[config.mk]
export PLATFORM = ihp-sg13g2
export DESIGN_NAME = date_day_month_counter
export DESIGN_NICKNAME = d
export VERILOG_FILES = /design/src/rtl/date_pkg.sv /design/src/rtl/date_dim_lut.sv /design/src/rtl/date_day_month_counter.sv
export SDC_FILE = /design/constraint.sdc
export NUM_CORES = 1
export LEC_CHECK = 0
export ABC_AREA = 0
export BUFFER_PORTS_ARGS = -buffer_cell sg13g2_buf_4
export CAP_MARGIN = 20
export CORE_AREA = 25 25 88 91
export DETAILED_ROUTE_END_ITERATION = 8
export DIE_AREA = 0 0 113 116
export PLACE_DENSITY = 0.87
export SYNTH_ARGS = -nofsm -noshare
export SYNTH_HDL_FRONTEND = slang
export SYNTH_HIERARCHICAL = 1
export SYNTH_SLANG_ARGS = --single-unit
[constraint.sdc]
create_clock -name clk -period 3.6 [get_ports clk]
set_input_delay 0.36 -clock clk [delete_from_list [all_inputs] [get_ports clk]]
set_output_delay 0.36 -clock clk [all_outputs]
set_load 0.02 [all_outputs]
[src/rtl/date_pkg.sv]
// date_pkg: shared widths, month constants and days-in-month function for the date counter
package date_pkg;
  localparam int DAY_W = 5;
  localparam int MON_W = 4;
  localparam logic [MON_W-1:0] MON_JAN = 4'd1;
  localparam logic [MON_W-1:0] MON_FEB = 4'd2;
  localparam logic [MON_W-1:0] MON_DEC = 4'd12;
  function automatic logic [DAY_W-1:0] days_in_month(input logic [MON_W-1:0] m, input logic leap);
    return m == MON_FEB ? (leap ? 5'd29 : 5'd28) :
           (m == 4'd4 || m == 4'd6 || m == 4'd9 || m == 4'd11) ? 5'd30 : 5'd31;
  endfunction
endpackage

[src/rtl/date_dim_lut.sv]
// date_dim_lut: combinational month/leap to days-in-month lookup
module date_dim_lut
  import date_pkg::*;
(
  input  logic [MON_W-1:0] month,
  input  logic             leap,
  output logic [DAY_W-1:0] dim
);
  assign dim = days_in_month(month, leap);
endmodule

[src/rtl/date_day_month_counter.sv]
// date_day_month_counter: calendar day/month counter; DATE_MANUAL_CASCADE_EN makes manual day steps cascade into month/year
module date_day_month_counter
  import date_pkg::*;
(
  input  logic             clk,
  input  logic             rst,
  input  logic             day_tick,
  input  logic             day_inc_manual,
  input  logic             day_dec_manual,
  input  logic             mon_inc_manual,
  input  logic             mon_dec_manual,
  input  logic             leap,
  output logic [DAY_W-1:0] day,
  output logic [MON_W-1:0] month,
  output logic             year_carry,
  output logic             year_borrow
);
`ifdef DATE_MANUAL_CASCADE_EN
  localparam logic CASC = 1'b1;
`else
  localparam logic CASC = 1'b0;
`endif
  logic [DAY_W-1:0] day_q, day_d, dim_cur, dim_new;
  logic [MON_W-1:0] month_q, month_d;
  logic carry_q, carry_d, borrow_q, borrow_d;
  logic d_up, up, dn, m_up, m_dn, casc_up, wrap_up, wrap_dn, fwd, bwd;
  date_dim_lut u_dim_cur (.month(month_q), .leap(leap), .dim(dim_cur));
  date_dim_lut u_dim_new (.month(month_d), .leap(leap), .dim(dim_new));
  always_comb begin
    d_up     = day_tick | day_inc_manual;
    up       = d_up & ~day_dec_manual;
    dn       = day_dec_manual & ~d_up;
    m_up     = ~(up | dn) & mon_inc_manual & ~mon_dec_manual;
    m_dn     = ~(up | dn) & mon_dec_manual & ~mon_inc_manual;
    casc_up  = day_tick | (CASC & day_inc_manual);
    wrap_up  = day_q >= dim_cur;
    wrap_dn  = day_q <= DAY_W'(1);
    fwd      = (up & casc_up & wrap_up) | m_up;
    bwd      = (dn & CASC & wrap_dn) | m_dn;
    month_d  = fwd ? (month_q == MON_DEC ? MON_JAN : month_q + 1'b1) :
               bwd ? (month_q == MON_JAN ? MON_DEC : month_q - 1'b1) : month_q;
    // dim_new follows month_d, so it also serves the in-month wrap and the idle clamp
    day_d    = up ? (wrap_up ? DAY_W'(1) : day_q + 1'b1) :
               dn ? (wrap_dn ? dim_new : day_q - 1'b1) :
               (day_q > dim_new ? dim_new : day_q);
    carry_d  = up & casc_up & wrap_up & (month_q == MON_DEC);
    borrow_d = dn & CASC & wrap_dn & (month_q == MON_JAN);
  end
  always_ff @(posedge clk) begin
    if (rst) begin
      day_q    <= DAY_W'(1);
      month_q  <= MON_JAN;
      carry_q  <= 1'b0;
      borrow_q <= 1'b0;
    end else begin
      day_q    <= day_d;
      month_q  <= month_d;
      carry_q  <= carry_d;
      borrow_q <= borrow_d;
    end
  end
  assign day         = day_q;
  assign month       = month_q;
  assign year_carry  = carry_q;
  assign year_borrow = borrow_q;
endmodule

======== Yosys cells after proc, flatten, opt, wreduce, memory -nomap -nowiden ========
Cells that the tools add are included.
Widths: inputs -> output; s select.
operators by class
  add/sub/neg operators ................... 4
  $lt $le $gt $ge ......................... 3
  equality and inequality tests ........... 12
  mux-type cells .......................... 14
  bitwise logic cells ..................... 17
  reductions and logical operators ........ 7
operators with widths
  operator             count
  $mux 5               7
  $eq 4x4->1 const B   5
  $eq 4x3->1 const B   4
  $mux 4               4
  $and 1x1->1          9
  $eq 4x2->1 const B   2
  $logic_or 1x1->1     6
  $add 5x1->5 const B  1
  $ge 5x5->1           1
  $gt 5x5->1           1
  $le 5x1->1 const B   1
  $not 1->1            5
  $sub 5x1->5 const B  1
  $add 4x1->4 const B  1
  $eq 4x1->1 const B   1
  $sub 4x1->4 const B  1
  $mux 1               3
  $or 1x1->1           3
  $reduce_bool 3->1    1
word-level totals
  register bits ........................... 10
  output and inout bits ................... 11
  logic and storage cells ................. 60

======== Depth between registers and ports, before layout ========
Gate-level depths: netlist of run 1.
  depth after elaboration ................. 20
  depth in mapped cells ................... 18
  gate-level depth less buffers ........... 18

======== Modules after synthesis ========
Netlist of run 1, hierarchy kept.
by module, submodules not included
  module                  times used  cells an instance  area each (um2)
  date_day_month_counter  1           176                2055.6
  date_dim_lut            2           11                 96.1

======== Least setup slack after synthesis of run 1 ========
Ideal clock, no wire load.
  kind .................................... input to register
  start point ............................. input leap
  end point ............................... register day_q[0] (netlist: day[0])
  library setup time ...................... 0.119 ns
  arrival ................................. 2.037 ns
  data required time ...................... 3.481 ns
  setup slack ............................. 1.444 ns
  cell stages on the path ................. 17
  buffers on the path ..................... 0
  cell sequence ........................... o21ai_1 a22oi_1 nand3b_1 nand3_1 nand3_1 a221oi_1 or3_1 nand2_1 inv_4 o21ai_1 a22oi_1 nor2b_1 o21ai_1 a22oi_1 nor3_1 o21ai_1 a21o_1
on the way
  longest elaborated chain between the ends .. 15
RTL lines
  what                                                                RTL line                      source
  start: declaration                                                  date_day_month_counter.sv:12  input logic leap,
  $mux 1 (*)                                                          date_pkg.sv:9                 return m == MON_FEB ? (leap ? 5'd29 : 5'd28) :
  $mux 5 (*)                                                          date_pkg.sv:9
  named net dim_cur[0]                                                date_day_month_counter.sv:23  logic [DAY_W-1:0] day_q, day_d, dim_cur, dim_new;
  $ge 5x5->1 (*)                                                      date_day_month_counter.sv:36  wrap_up = day_q >= dim_cur;
  $and 1x1->1 (*)                                                     date_day_month_counter.sv:38  fwd = (up & casc_up & wrap_up) | m_up;
  $or 1x1->1 (*)                                                      date_day_month_counter.sv:38
  $mux 4 (*)                                                          date_day_month_counter.sv:40  month_d = fwd ? (month_q == MON_DEC ? MON_JAN : month_q + 1'b1) :
  named net month_d[1]                                                date_day_month_counter.sv:24  logic [MON_W-1:0] month_q, month_d;
  $eq 4x3->1                                                          date_pkg.sv:10                (m == 4'd4 || m == 4'd6 || m == 4'd9 || m == 4'd11) ? 5'd30 : 5'd31;
  $logic_or 1x1->1 (3 in series)                                      date_pkg.sv:10
  $mux 1                                                              date_pkg.sv:10
  $mux 5 (*)                                                          date_pkg.sv:9
  named net dim_new[0]                                                date_day_month_counter.sv:23
  parallel branches: the longest is 3 deep, another holds $gt 5x5->1  n/a
  end signal: assignment                                              date_day_month_counter.sv:56  day_q <= day_d;
  end: declaration                                                    date_day_month_counter.sv:23
Mark *: on every way through the listed nets, which the timed path passes. The select of a mux whose other input is x is not followed.
A chain may end at the register's enable or synchronous reset.

======== Worst setup path in the final report of run 1 ========
  start point ............................. register month_q[3] (netlist: month[3])
  end point ............................... register day_q[0] (netlist: day[0])
RTL lines
  what                                                                RTL line                      source
  start: declaration                                                  date_day_month_counter.sv:24
  start signal: assignment                                            date_day_month_counter.sv:57  month_q <= month_d;
  $eq 4x2->1 (*)                                                      date_pkg.sv:9
  $mux 5 (*)                                                          date_pkg.sv:9
  named net dim_cur[1]                                                date_day_month_counter.sv:23
  $ge 5x5->1 (*)                                                      date_day_month_counter.sv:36
  $and 1x1->1 (*)                                                     date_day_month_counter.sv:38
  $or 1x1->1 (*)                                                      date_day_month_counter.sv:38
  $mux 4 (*)                                                          date_day_month_counter.sv:40
  named net month_d[2]                                                date_day_month_counter.sv:24
  $eq 4x3->1                                                          date_pkg.sv:10
  $logic_or 1x1->1 (3 in series)                                      date_pkg.sv:10
  $mux 1                                                              date_pkg.sv:10
  $mux 5 (*)                                                          date_pkg.sv:9
  named net dim_new[0]                                                date_day_month_counter.sv:23
  parallel branches: the longest is 3 deep, another holds $gt 5x5->1  n/a
Marks and branches as above.

==> results of run 1 <==
[worst max-delay path by stage]
stage,cells past startpoint,start,to
6_report,15,month[3]$_SDFF_PP0_,day[0]$_SDFFE_PP1P_
5_1_grt,15,month[3]$_SDFF_PP0_,day[0]$_SDFFE_PP1P_
4_1_cts,15,month[3]$_SDFF_PP0_,day[0]$_SDFFE_PP1P_
3_5_place_dp,15,month[3]$_SDFF_PP0_,day[0]$_SDFFE_PP1P_
3_3_place_gp,15,month[3]$_SDFF_PP0_,day[0]$_SDFFE_PP1P_
2_1_floorplan,17,leap,day[0]$_SDFFE_PP1P_
[synth_stat cells]
cell type / number / area (µm²)
nand4_1: 3 / 32.7
a221oi_1: 8 / 116
a21o_1: 2 / 25.4
buf_2: 1 / 9.07
nand3_1: 8 / 72.6
tiehi: 3 / 21.8
nor2b_1: 12 / 109
buf_8: 2 / 47.2
a21oi_1: 9 / 81.6
inv_1: 12 / 65.3
nor2_1: 15 / 109
and2_1: 6 / 54.4
or4_1: 2 / 29.0
or3_1: 4 / 50.8
nand2_1: 11 / 79.8
nand3b_1: 3 / 38.1
buf_1: 13 / 94.3
nor4_1: 4 / 43.5
nand2_2: 1 / 10.9
nand2b_1: 13 / 118
inv_4: 2 / 21.8
nor3_2: 1 / 16.3
o21ai_1: 25 / 227
xnor2_1: 2 / 29.0
a22oi_1: 6 / 65.1
tielo: 1 / 7.26
dfrbpq_1: 10 / 490
and3_1: 3 / 38.1
or2_1: 4 / 36.3
nor3_1: 12 / 109
[cell families (layout without fill, tap and decap cells)]
group,count (synthesis),in the layout
AND/OR/NAND/NOR,102,102
AO/OA/AOI/OAI,50,50
buffers and inverters,30,44
flip-flops,10,10
other,4,17
XOR/XNOR,2,2
[power groups by stage]
stage	Sequential [W]	Clock (W)	Combinational, W
after global placement	0.000177	0	0.000136
after global routing	0.000176	0.0000426	0.000154
after floorplan	0.000178	0	0.0000993
after CTS	0.000175	0.0000383	0.000137
final	0.000175	0.0000372	0.000139
after detailed placement	0.000177	0	0.000137
[state kept, by name, indices dropped and copies added (netlist names)]
name and count:
day 5, month 4, year_carry 1
[critical path, delay by kind of cell (launching register included)]
kind / cells / cell delay, ns
AO/OA/AOI/OAI: 8 / 1.40
AND/OR/NAND/NOR: 5 / 0.84
buffers and inverters: 2 / 0.24
flip-flops: 1 / 0.21
[final cells by class]
type	instances	area (µm²)
clock buffers	3	27.2
fillers	240	1470
inverters	14	87.1
multi-input cells	154	1490
flip-flops and latches	10	490
tie cells	17	123
repair buffers	27	319
[layer usage]
metal   up-vias  part of all wire, %  global-route usage (%)
Metal1      735                    -                       -
Metal2      626                   48                    12.2
Metal3       52                   46                    7.73
Metal4        0                  5.7                   0.105
Metal5        -                    0                       0
[stage by stage]
stage | power [W] | setup WS (ns) | hold WS (ns) | cells
final | 0.000351 | 0.809 | 0.330 | 225
after global routing | 0.000373 | 0.587 | 0.327 | 225
after detailed placement | 0.000314 | 0.925 | 0.385 | 222
after floorplan | 0.000278 | 1.44 | 0.401 | 211
after CTS | 0.000350 | 0.890 | 0.325 | 225
after global placement | 0.000312 | 1.03 | 0.383 | 222
==> flow_metrics.env, run 1 <==
export IMPL_status="finished clean"
export IMPL_core_area_um2=4010
export IMPL_synth_yosys_seq_area_share_pct=21.8
export IMPL_worst_pin_slew_ns=0.578
export IMPL_synthMuxAreaShare_pct=0
export IMPL_rrSetupSlack_ns=0.81
export IMPL_fin_crit_sh_pct=77.5
export IMPL_end_kind="flip-flop"
export IMPL_reg2regPathDepth=15
export IMPL_wl_metal2_mm=2.17
export IMPL_layout_common_cells="o21ai_1, buf_4, tiehi, nor2_1, nand2b_1"
export IMPL_drv_cap=0
export IMPL_clk_latency_ns=0.15
export IMPL_vdd_ir_drop_max_uv=891
export IMPL_clk_pin_slew_ns=0.05
export IMPL_synth_cell_types=30
export IMPL_wl_metal3_mm=2.09
export IMPL_setup_tns_ns=0
export IMPL_clock_power_share_pct=10.6
export IMPL_crit_slowest_cell="a221oi_1"
export IMPL_tritoncts="built"
export IMPL_cp_arrival_ns=2.84
export IMPL_via_count=1413
export IMPL_taps=0
export IMPL_dieArea_um2=13100
export IMPL_drc=0
export IMPL_antenna_found_initial=0
export IMPL_cts_hold_buf=0
export IMPL_synth_xor_area_share_pct=1.29
export IMPL_io_pins=19
export IMPL_port_buffers=17
export IMPL_drv_fanout=0
export IMPL_hold_path_class="in2reg"
export IMPL_drt_initial_drc_count=125
export IMPL_cell_internal_pwr_w=0.000239
export IMPL_hold_viol_final=0
export IMPL_synth_comb_area_leader="simple AND/OR/NAND/NOR gates"
export IMPL_finalCriticalPeriod_ns=2.79
export IMPL_worstReg2RegStart="month[3]$_SDFF_PP0_"
export IMPL_finish_utilization_pct=63.3
export IMPL_dpl_cell_area_um2=2510
export IMPL_numCtsBuffers=3
export IMPL_synth_area_um2=2250
export IMPL_start_kind="flip-flop"
export IMPL_grt_pass1_wl_mm=7.67
export IMPL_crit_type="reg2reg"
export IMPL_routabilityCongestion=0.488
export IMPL_min_from="rst"
export IMPL_root_buffer="buf_2"
export IMPL_gr_usage_all_layers_pct=4.90
export IMPL_start_util_pct=56.1
export IMPL_rows=17
export IMPL_path_common_cell="a221oi_1"
export IMPL_layout_commonest_cell="o21ai_1"
export IMPL_path_max_fanout=8
export IMPL_power_switching_w=0.000112
export IMPL_die_h_um=116
export IMPL_ant_nets=0
export IMPL_routed_via_density=6.28
export IMPL_slew_viol_final=0
export IMPL_final_nets=235
export IMPL_whs_endpoint="month[3]$_SDFF_PP0_"
export IMPL_drive_above_1_share_pct=10.7
export IMPL_finClkSkew_ns=0.00178
export IMPL_fmax_ghz=0.358
export IMPL_synth_compound_area_share_pct=22.9
export IMPL_swShare_pct=31.9
export IMPL_crit_chain="buf_1, or4_1, inv_1, a221oi_1, a221oi_1, a221oi_1, nor3_2, nor2b_1, a22oi_1, nor2b_1, o21ai_1, a22oi_1, nor3_1, o21ai_1, a21o_1"
export IMPL_diodes=0
export IMPL_area_delta_synth_final_pct=12.9
export IMPL_wl_mm=4.52
export IMPL_wl_per_cell_um=20.1
export IMPL_synth_seq_cells=10
export IMPL_pwr_density_cell_nw_per_um2=138
export IMPL_ctsResizeCount=0
export IMPL_synth_cells=198
export IMPL_whs_path_depth=2
export IMPL_h_tree_depth=1
export IMPL_worstReg2RegEnd="day[0]$_SDFFE_PP1P_"
export IMPL_finalSetupViolations=0
export IMPL_p_leak_nw=99.2
export IMPL_required_ns=3.65
export IMPL_grt_overflow=0
export IMPL_avgSynthCellArea_um2=11.4
export IMPL_metal4_length_um=257
export IMPL_yosys_area_share_simple_pct=42.1
export IMPL_die_width_um=113
export IMPL_rsz0062_at_grt="no"
export IMPL_crit_path_max_incr_delay_ns=0.51
export IMPL_dp_hpwl_mm=3.68
export IMPL_yosysWarnings=5
export IMPL_seqPwrFrac_pct=49.8
export IMPL_fin_area_um2=2540
export IMPL_cts_setup_buffers=0
export IMPL_grt_max_degree=9
export IMPL_cts_sinks=10
export IMPL_clock_path_buffers=2
export IMPL_power_share_combinational_pct=39.6
export IMPL_grt_pass1_vias=1387
export IMPL_drtPass1Iterations=4
export IMPL_max_slew_margin_pct=77.0
Power figures use the tool's default switching activity.
==> run 2, diff against run 1 <==
--- a/config.mk
+++ b/config.mk
@@ -8,10 +8,10 @@
 export ABC_AREA = 0
 export BUFFER_PORTS_ARGS = -buffer_cell sg13g2_buf_4
 export CAP_MARGIN = 20
-export CORE_AREA = 25 25 88 91
+export CORE_AREA = 25 25 91 94
 export DETAILED_ROUTE_END_ITERATION = 8
-export DIE_AREA = 0 0 113 116
-export PLACE_DENSITY = 0.87
+export DIE_AREA = 0 0 116 119
+export PLACE_DENSITY = 0.84
 export SYNTH_ARGS = -nofsm -noshare
 export SYNTH_HDL_FRONTEND = slang
 export SYNTH_HIERARCHICAL = 1
==> constraint.sdc (replaced) <==
create_clock -name clk -period 2.3 [get_ports clk]
set_input_delay 0.23 -clock clk [delete_from_list [all_inputs] [get_ports clk]]
set_output_delay 0.23 -clock clk [all_outputs]
set_load 0.02 [all_outputs]
==> run 2 against run 1 <==
  * Sequential share of layout area decreased by 0.80 points
  * Worst setup slack got worse by 0.66 ns
  * Count of clock-buffer cells in the layout unchanged
  * Via count rose by 3.4%
  * Global-route usage shrank 0.12 points
  * Maximum frequency rose by 30%
  * Critical path depth increased by 2
  * Sequential power increased by 54%
  * Design area up 5.9%
  * First-iteration DRC count shrank 22%
  * Final cell count up 7.6%
  * Wire length grew 6.8%
  * Highest routed layer unchanged
==> flow_metrics.env, run 2 (synthesis gave the netlist of run 1 again) <==
export IMPL_cts_hold_buf=0
export IMPL_start_kind="flip-flop"
export IMPL_power_share_combinational_pct=42.9
export IMPL_h_tree_depth=1
export IMPL_finalWorstSetupSlack_ns=0.148
export IMPL_crit_type="reg2reg"
export IMPL_clock_power_share_pct=9.9
export IMPL_wl_mm=4.82
export IMPL_power_switching_w=0.000182
export IMPL_tritoncts="built"
export IMPL_grt_overflow=0
export IMPL_taps=0
export IMPL_root_buffer="buf_2"
export IMPL_finalCriticalPeriod_ns=2.15
export IMPL_core_area_um2=4190
export IMPL_cp_arrival_ns=2.20
export IMPL_fillers=246
export IMPL_fmax_ghz=0.465
export IMPL_diodes=0
export IMPL_dp_hpwl_mm=3.80
export IMPL_vdd_ir_drop_max_uv=1110
export IMPL_antenna_found_initial=0
export IMPL_dpl_cell_area_um2=2580
export IMPL_pwr_density_cell_nw_per_um2=213
export IMPL_setup_tns_ns=0
export IMPL_dieArea_um2=13800
export IMPL_routed_via_density=6.04
export IMPL_port_buffers=17
export IMPL_crit_buf_inv=3
export IMPL_finalSetupViolations=0
export IMPL_status="finished clean"
export IMPL_clk_pin_slew_ns=0.05
export IMPL_hold_viol_final=0
export IMPL_grt_max_degree=9
export IMPL_routabilityCongestion=0.479
export IMPL_grt_pass1_vias=1471
export IMPL_layout_common_cells="o21ai_1, buf_1, buf_4, tiehi, nor2_1"
export IMPL_top_usage_layer="Metal2"
export IMPL_drive_above_1_share_pct=14.0
export IMPL_swShare_pct=31.9
export IMPL_numCtsBuffers=3
export IMPL_rows=17
export IMPL_cpLargestDelayFamily="compound AO/OA/AOI/OAI gates"
export IMPL_gr_usage_all_layers_pct=4.78
export IMPL_cts_sinks=10
export IMPL_largest_reg_flops=5
export IMPL_via_count=1461
export IMPL_slew_viol_final=0
export IMPL_crit_chain="inv_2, o21ai_1, a22oi_1, nand3b_1, nand3_1, nand3_1, buf_2, a221oi_1, xnor2_1, buf_1, a22oi_1, nor2b_1, o21ai_1, a22oi_1, or3_1, o21ai_1, a21o_1"
export IMPL_grt_pass1_wl_mm=7.96
export IMPL_wl_per_cell_um=19.9
export IMPL_clock_path_buffers=2
export IMPL_max_slew_margin_pct=82.7
export IMPL_drtPass1Iterations=4
export IMPL_drt_initial_drc_count=98
export IMPL_end_kind="flip-flop"
export IMPL_drv_fanout=0
export IMPL_final_nets=252
export IMPL_p_leak_nw=103
export IMPL_fin_crit_sh_pct=93.6
export IMPL_metal2_usage_pct=11.3
export IMPL_start_util_pct=53.6
export IMPL_cell_internal_pwr_w=0.000390
export IMPL_path_max_fanout=5
export IMPL_clk_latency_ns=0.15
export IMPL_fin_area_um2=2690
export IMPL_crit_path_max_incr_delay_ns=0.21
export IMPL_io_pins=19
export IMPL_drc=0
export IMPL_ant_nets=0
export IMPL_seqPwrFrac_pct=47.2
export IMPL_drv_cap=0
export IMPL_worst_pin_slew_ns=0.434
export IMPL_die_h_um=119
export IMPL_area_delta_synth_final_pct=19.5
export IMPL_die_width_um=116
export IMPL_required_ns=2.34
export IMPL_hold_path_class="in2reg"
export IMPL_finClkSkew_ns=0.00189
export IMPL_crit_slowest_cell="dfrbpq_2"
export IMPL_pre_cts_ws_ns=0.0916
export IMPL_grt_use_metal3_pct=7.88
export IMPL_finish_utilization_pct=64.1
export IMPL_grt_metal4_usage_pct=0.408
## run 2: cell count changes in the layout (fill, tap and decap cells not counted), sizes merged
cell	change
buf	+17
## run 2: per-stage QoR
| stage | hold slack (ns) | power (W) | instances |
|---|---|---|---|
| 6_report | 0.199 | 0.000572 | 242 |
| 5_1_grt | 0.186 | 0.000614 | 242 |
| 4_1_cts | 0.194 | 0.000555 | 234 |
| 3_5_place_dp | 0.363 | 0.000499 | 231 |
| 3_3_place_gp | 0.364 | 0.000497 | 231 |
| 2_1_floorplan | 0.401 | 0.000435 | 211 |
## run 2: what timing repair did
item                                   4_1_cts  5_1_grt
gates resized for setup                      0       10
setup buffers                                0        8
endpoints found under the hold margin        0        0
setup endpoints to repair                    0        5
## run 2: worst paths after layout
kind,cells after the start,endpoint,start,slack [ns]
min,2,month[3]$_SDFF_PP0_,rst,0.20
max,17,day[0]$_SDFFE_PP1P_,month[2]$_SDFF_PP0_,0.15
max reg2reg,17,day[0]$_SDFFE_PP1P_,month[2]$_SDFF_PP0_,0.15
min reg2reg,1,day[0]$_SDFFE_PP1P_,day[0]$_SDFFE_PP1P_,0.40
## run 2: layer usage
layer	up-vias	wire length (µm)
Metal4	0	277
Metal1	766	-
Metal2	644	2340
Metal5	-	0
Metal3	51	2210
## run 2: area by class of cell
cell class,count,area (µm²),area share [%]
multi-input combinational,154,1500,55.9
sequential,10,497,18.5
timing repair buffer,44,446,16.6
tie,17,123,4.59
inverter,14,90.7,3.38
clock buffer,3,27.2,1.01
## run 2: worst reg2reg max path, stage delays in order, from the launching register on
cell and delay [ns]:
dfrbpq_2 0.21, inv_2 0.03, o21ai_1 0.05, a22oi_1 0.10
nand3b_1 0.11, nand3_1 0.06, nand3_1 0.17, buf_2 0.13
a221oi_1 0.17, xnor2_1 0.16, buf_1 0.11, a22oi_1 0.09
nor2b_1 0.07, o21ai_1 0.07, a22oi_1 0.15, or3_1 0.17
o21ai_1 0.07, a21o_1 0.12
## run 2: power by group through the flow
stage	registers [W]	logic, W	clock network, W
after global routing	0.000271	0.000274	0.0000686
final	0.000270	0.000245	0.0000569
after floorplan	0.000279	0.000155	0
after detailed placement	0.000272	0.000227	0
after CTS	0.000269	0.000228	0.0000585
after global placement	0.000271	0.000226	0
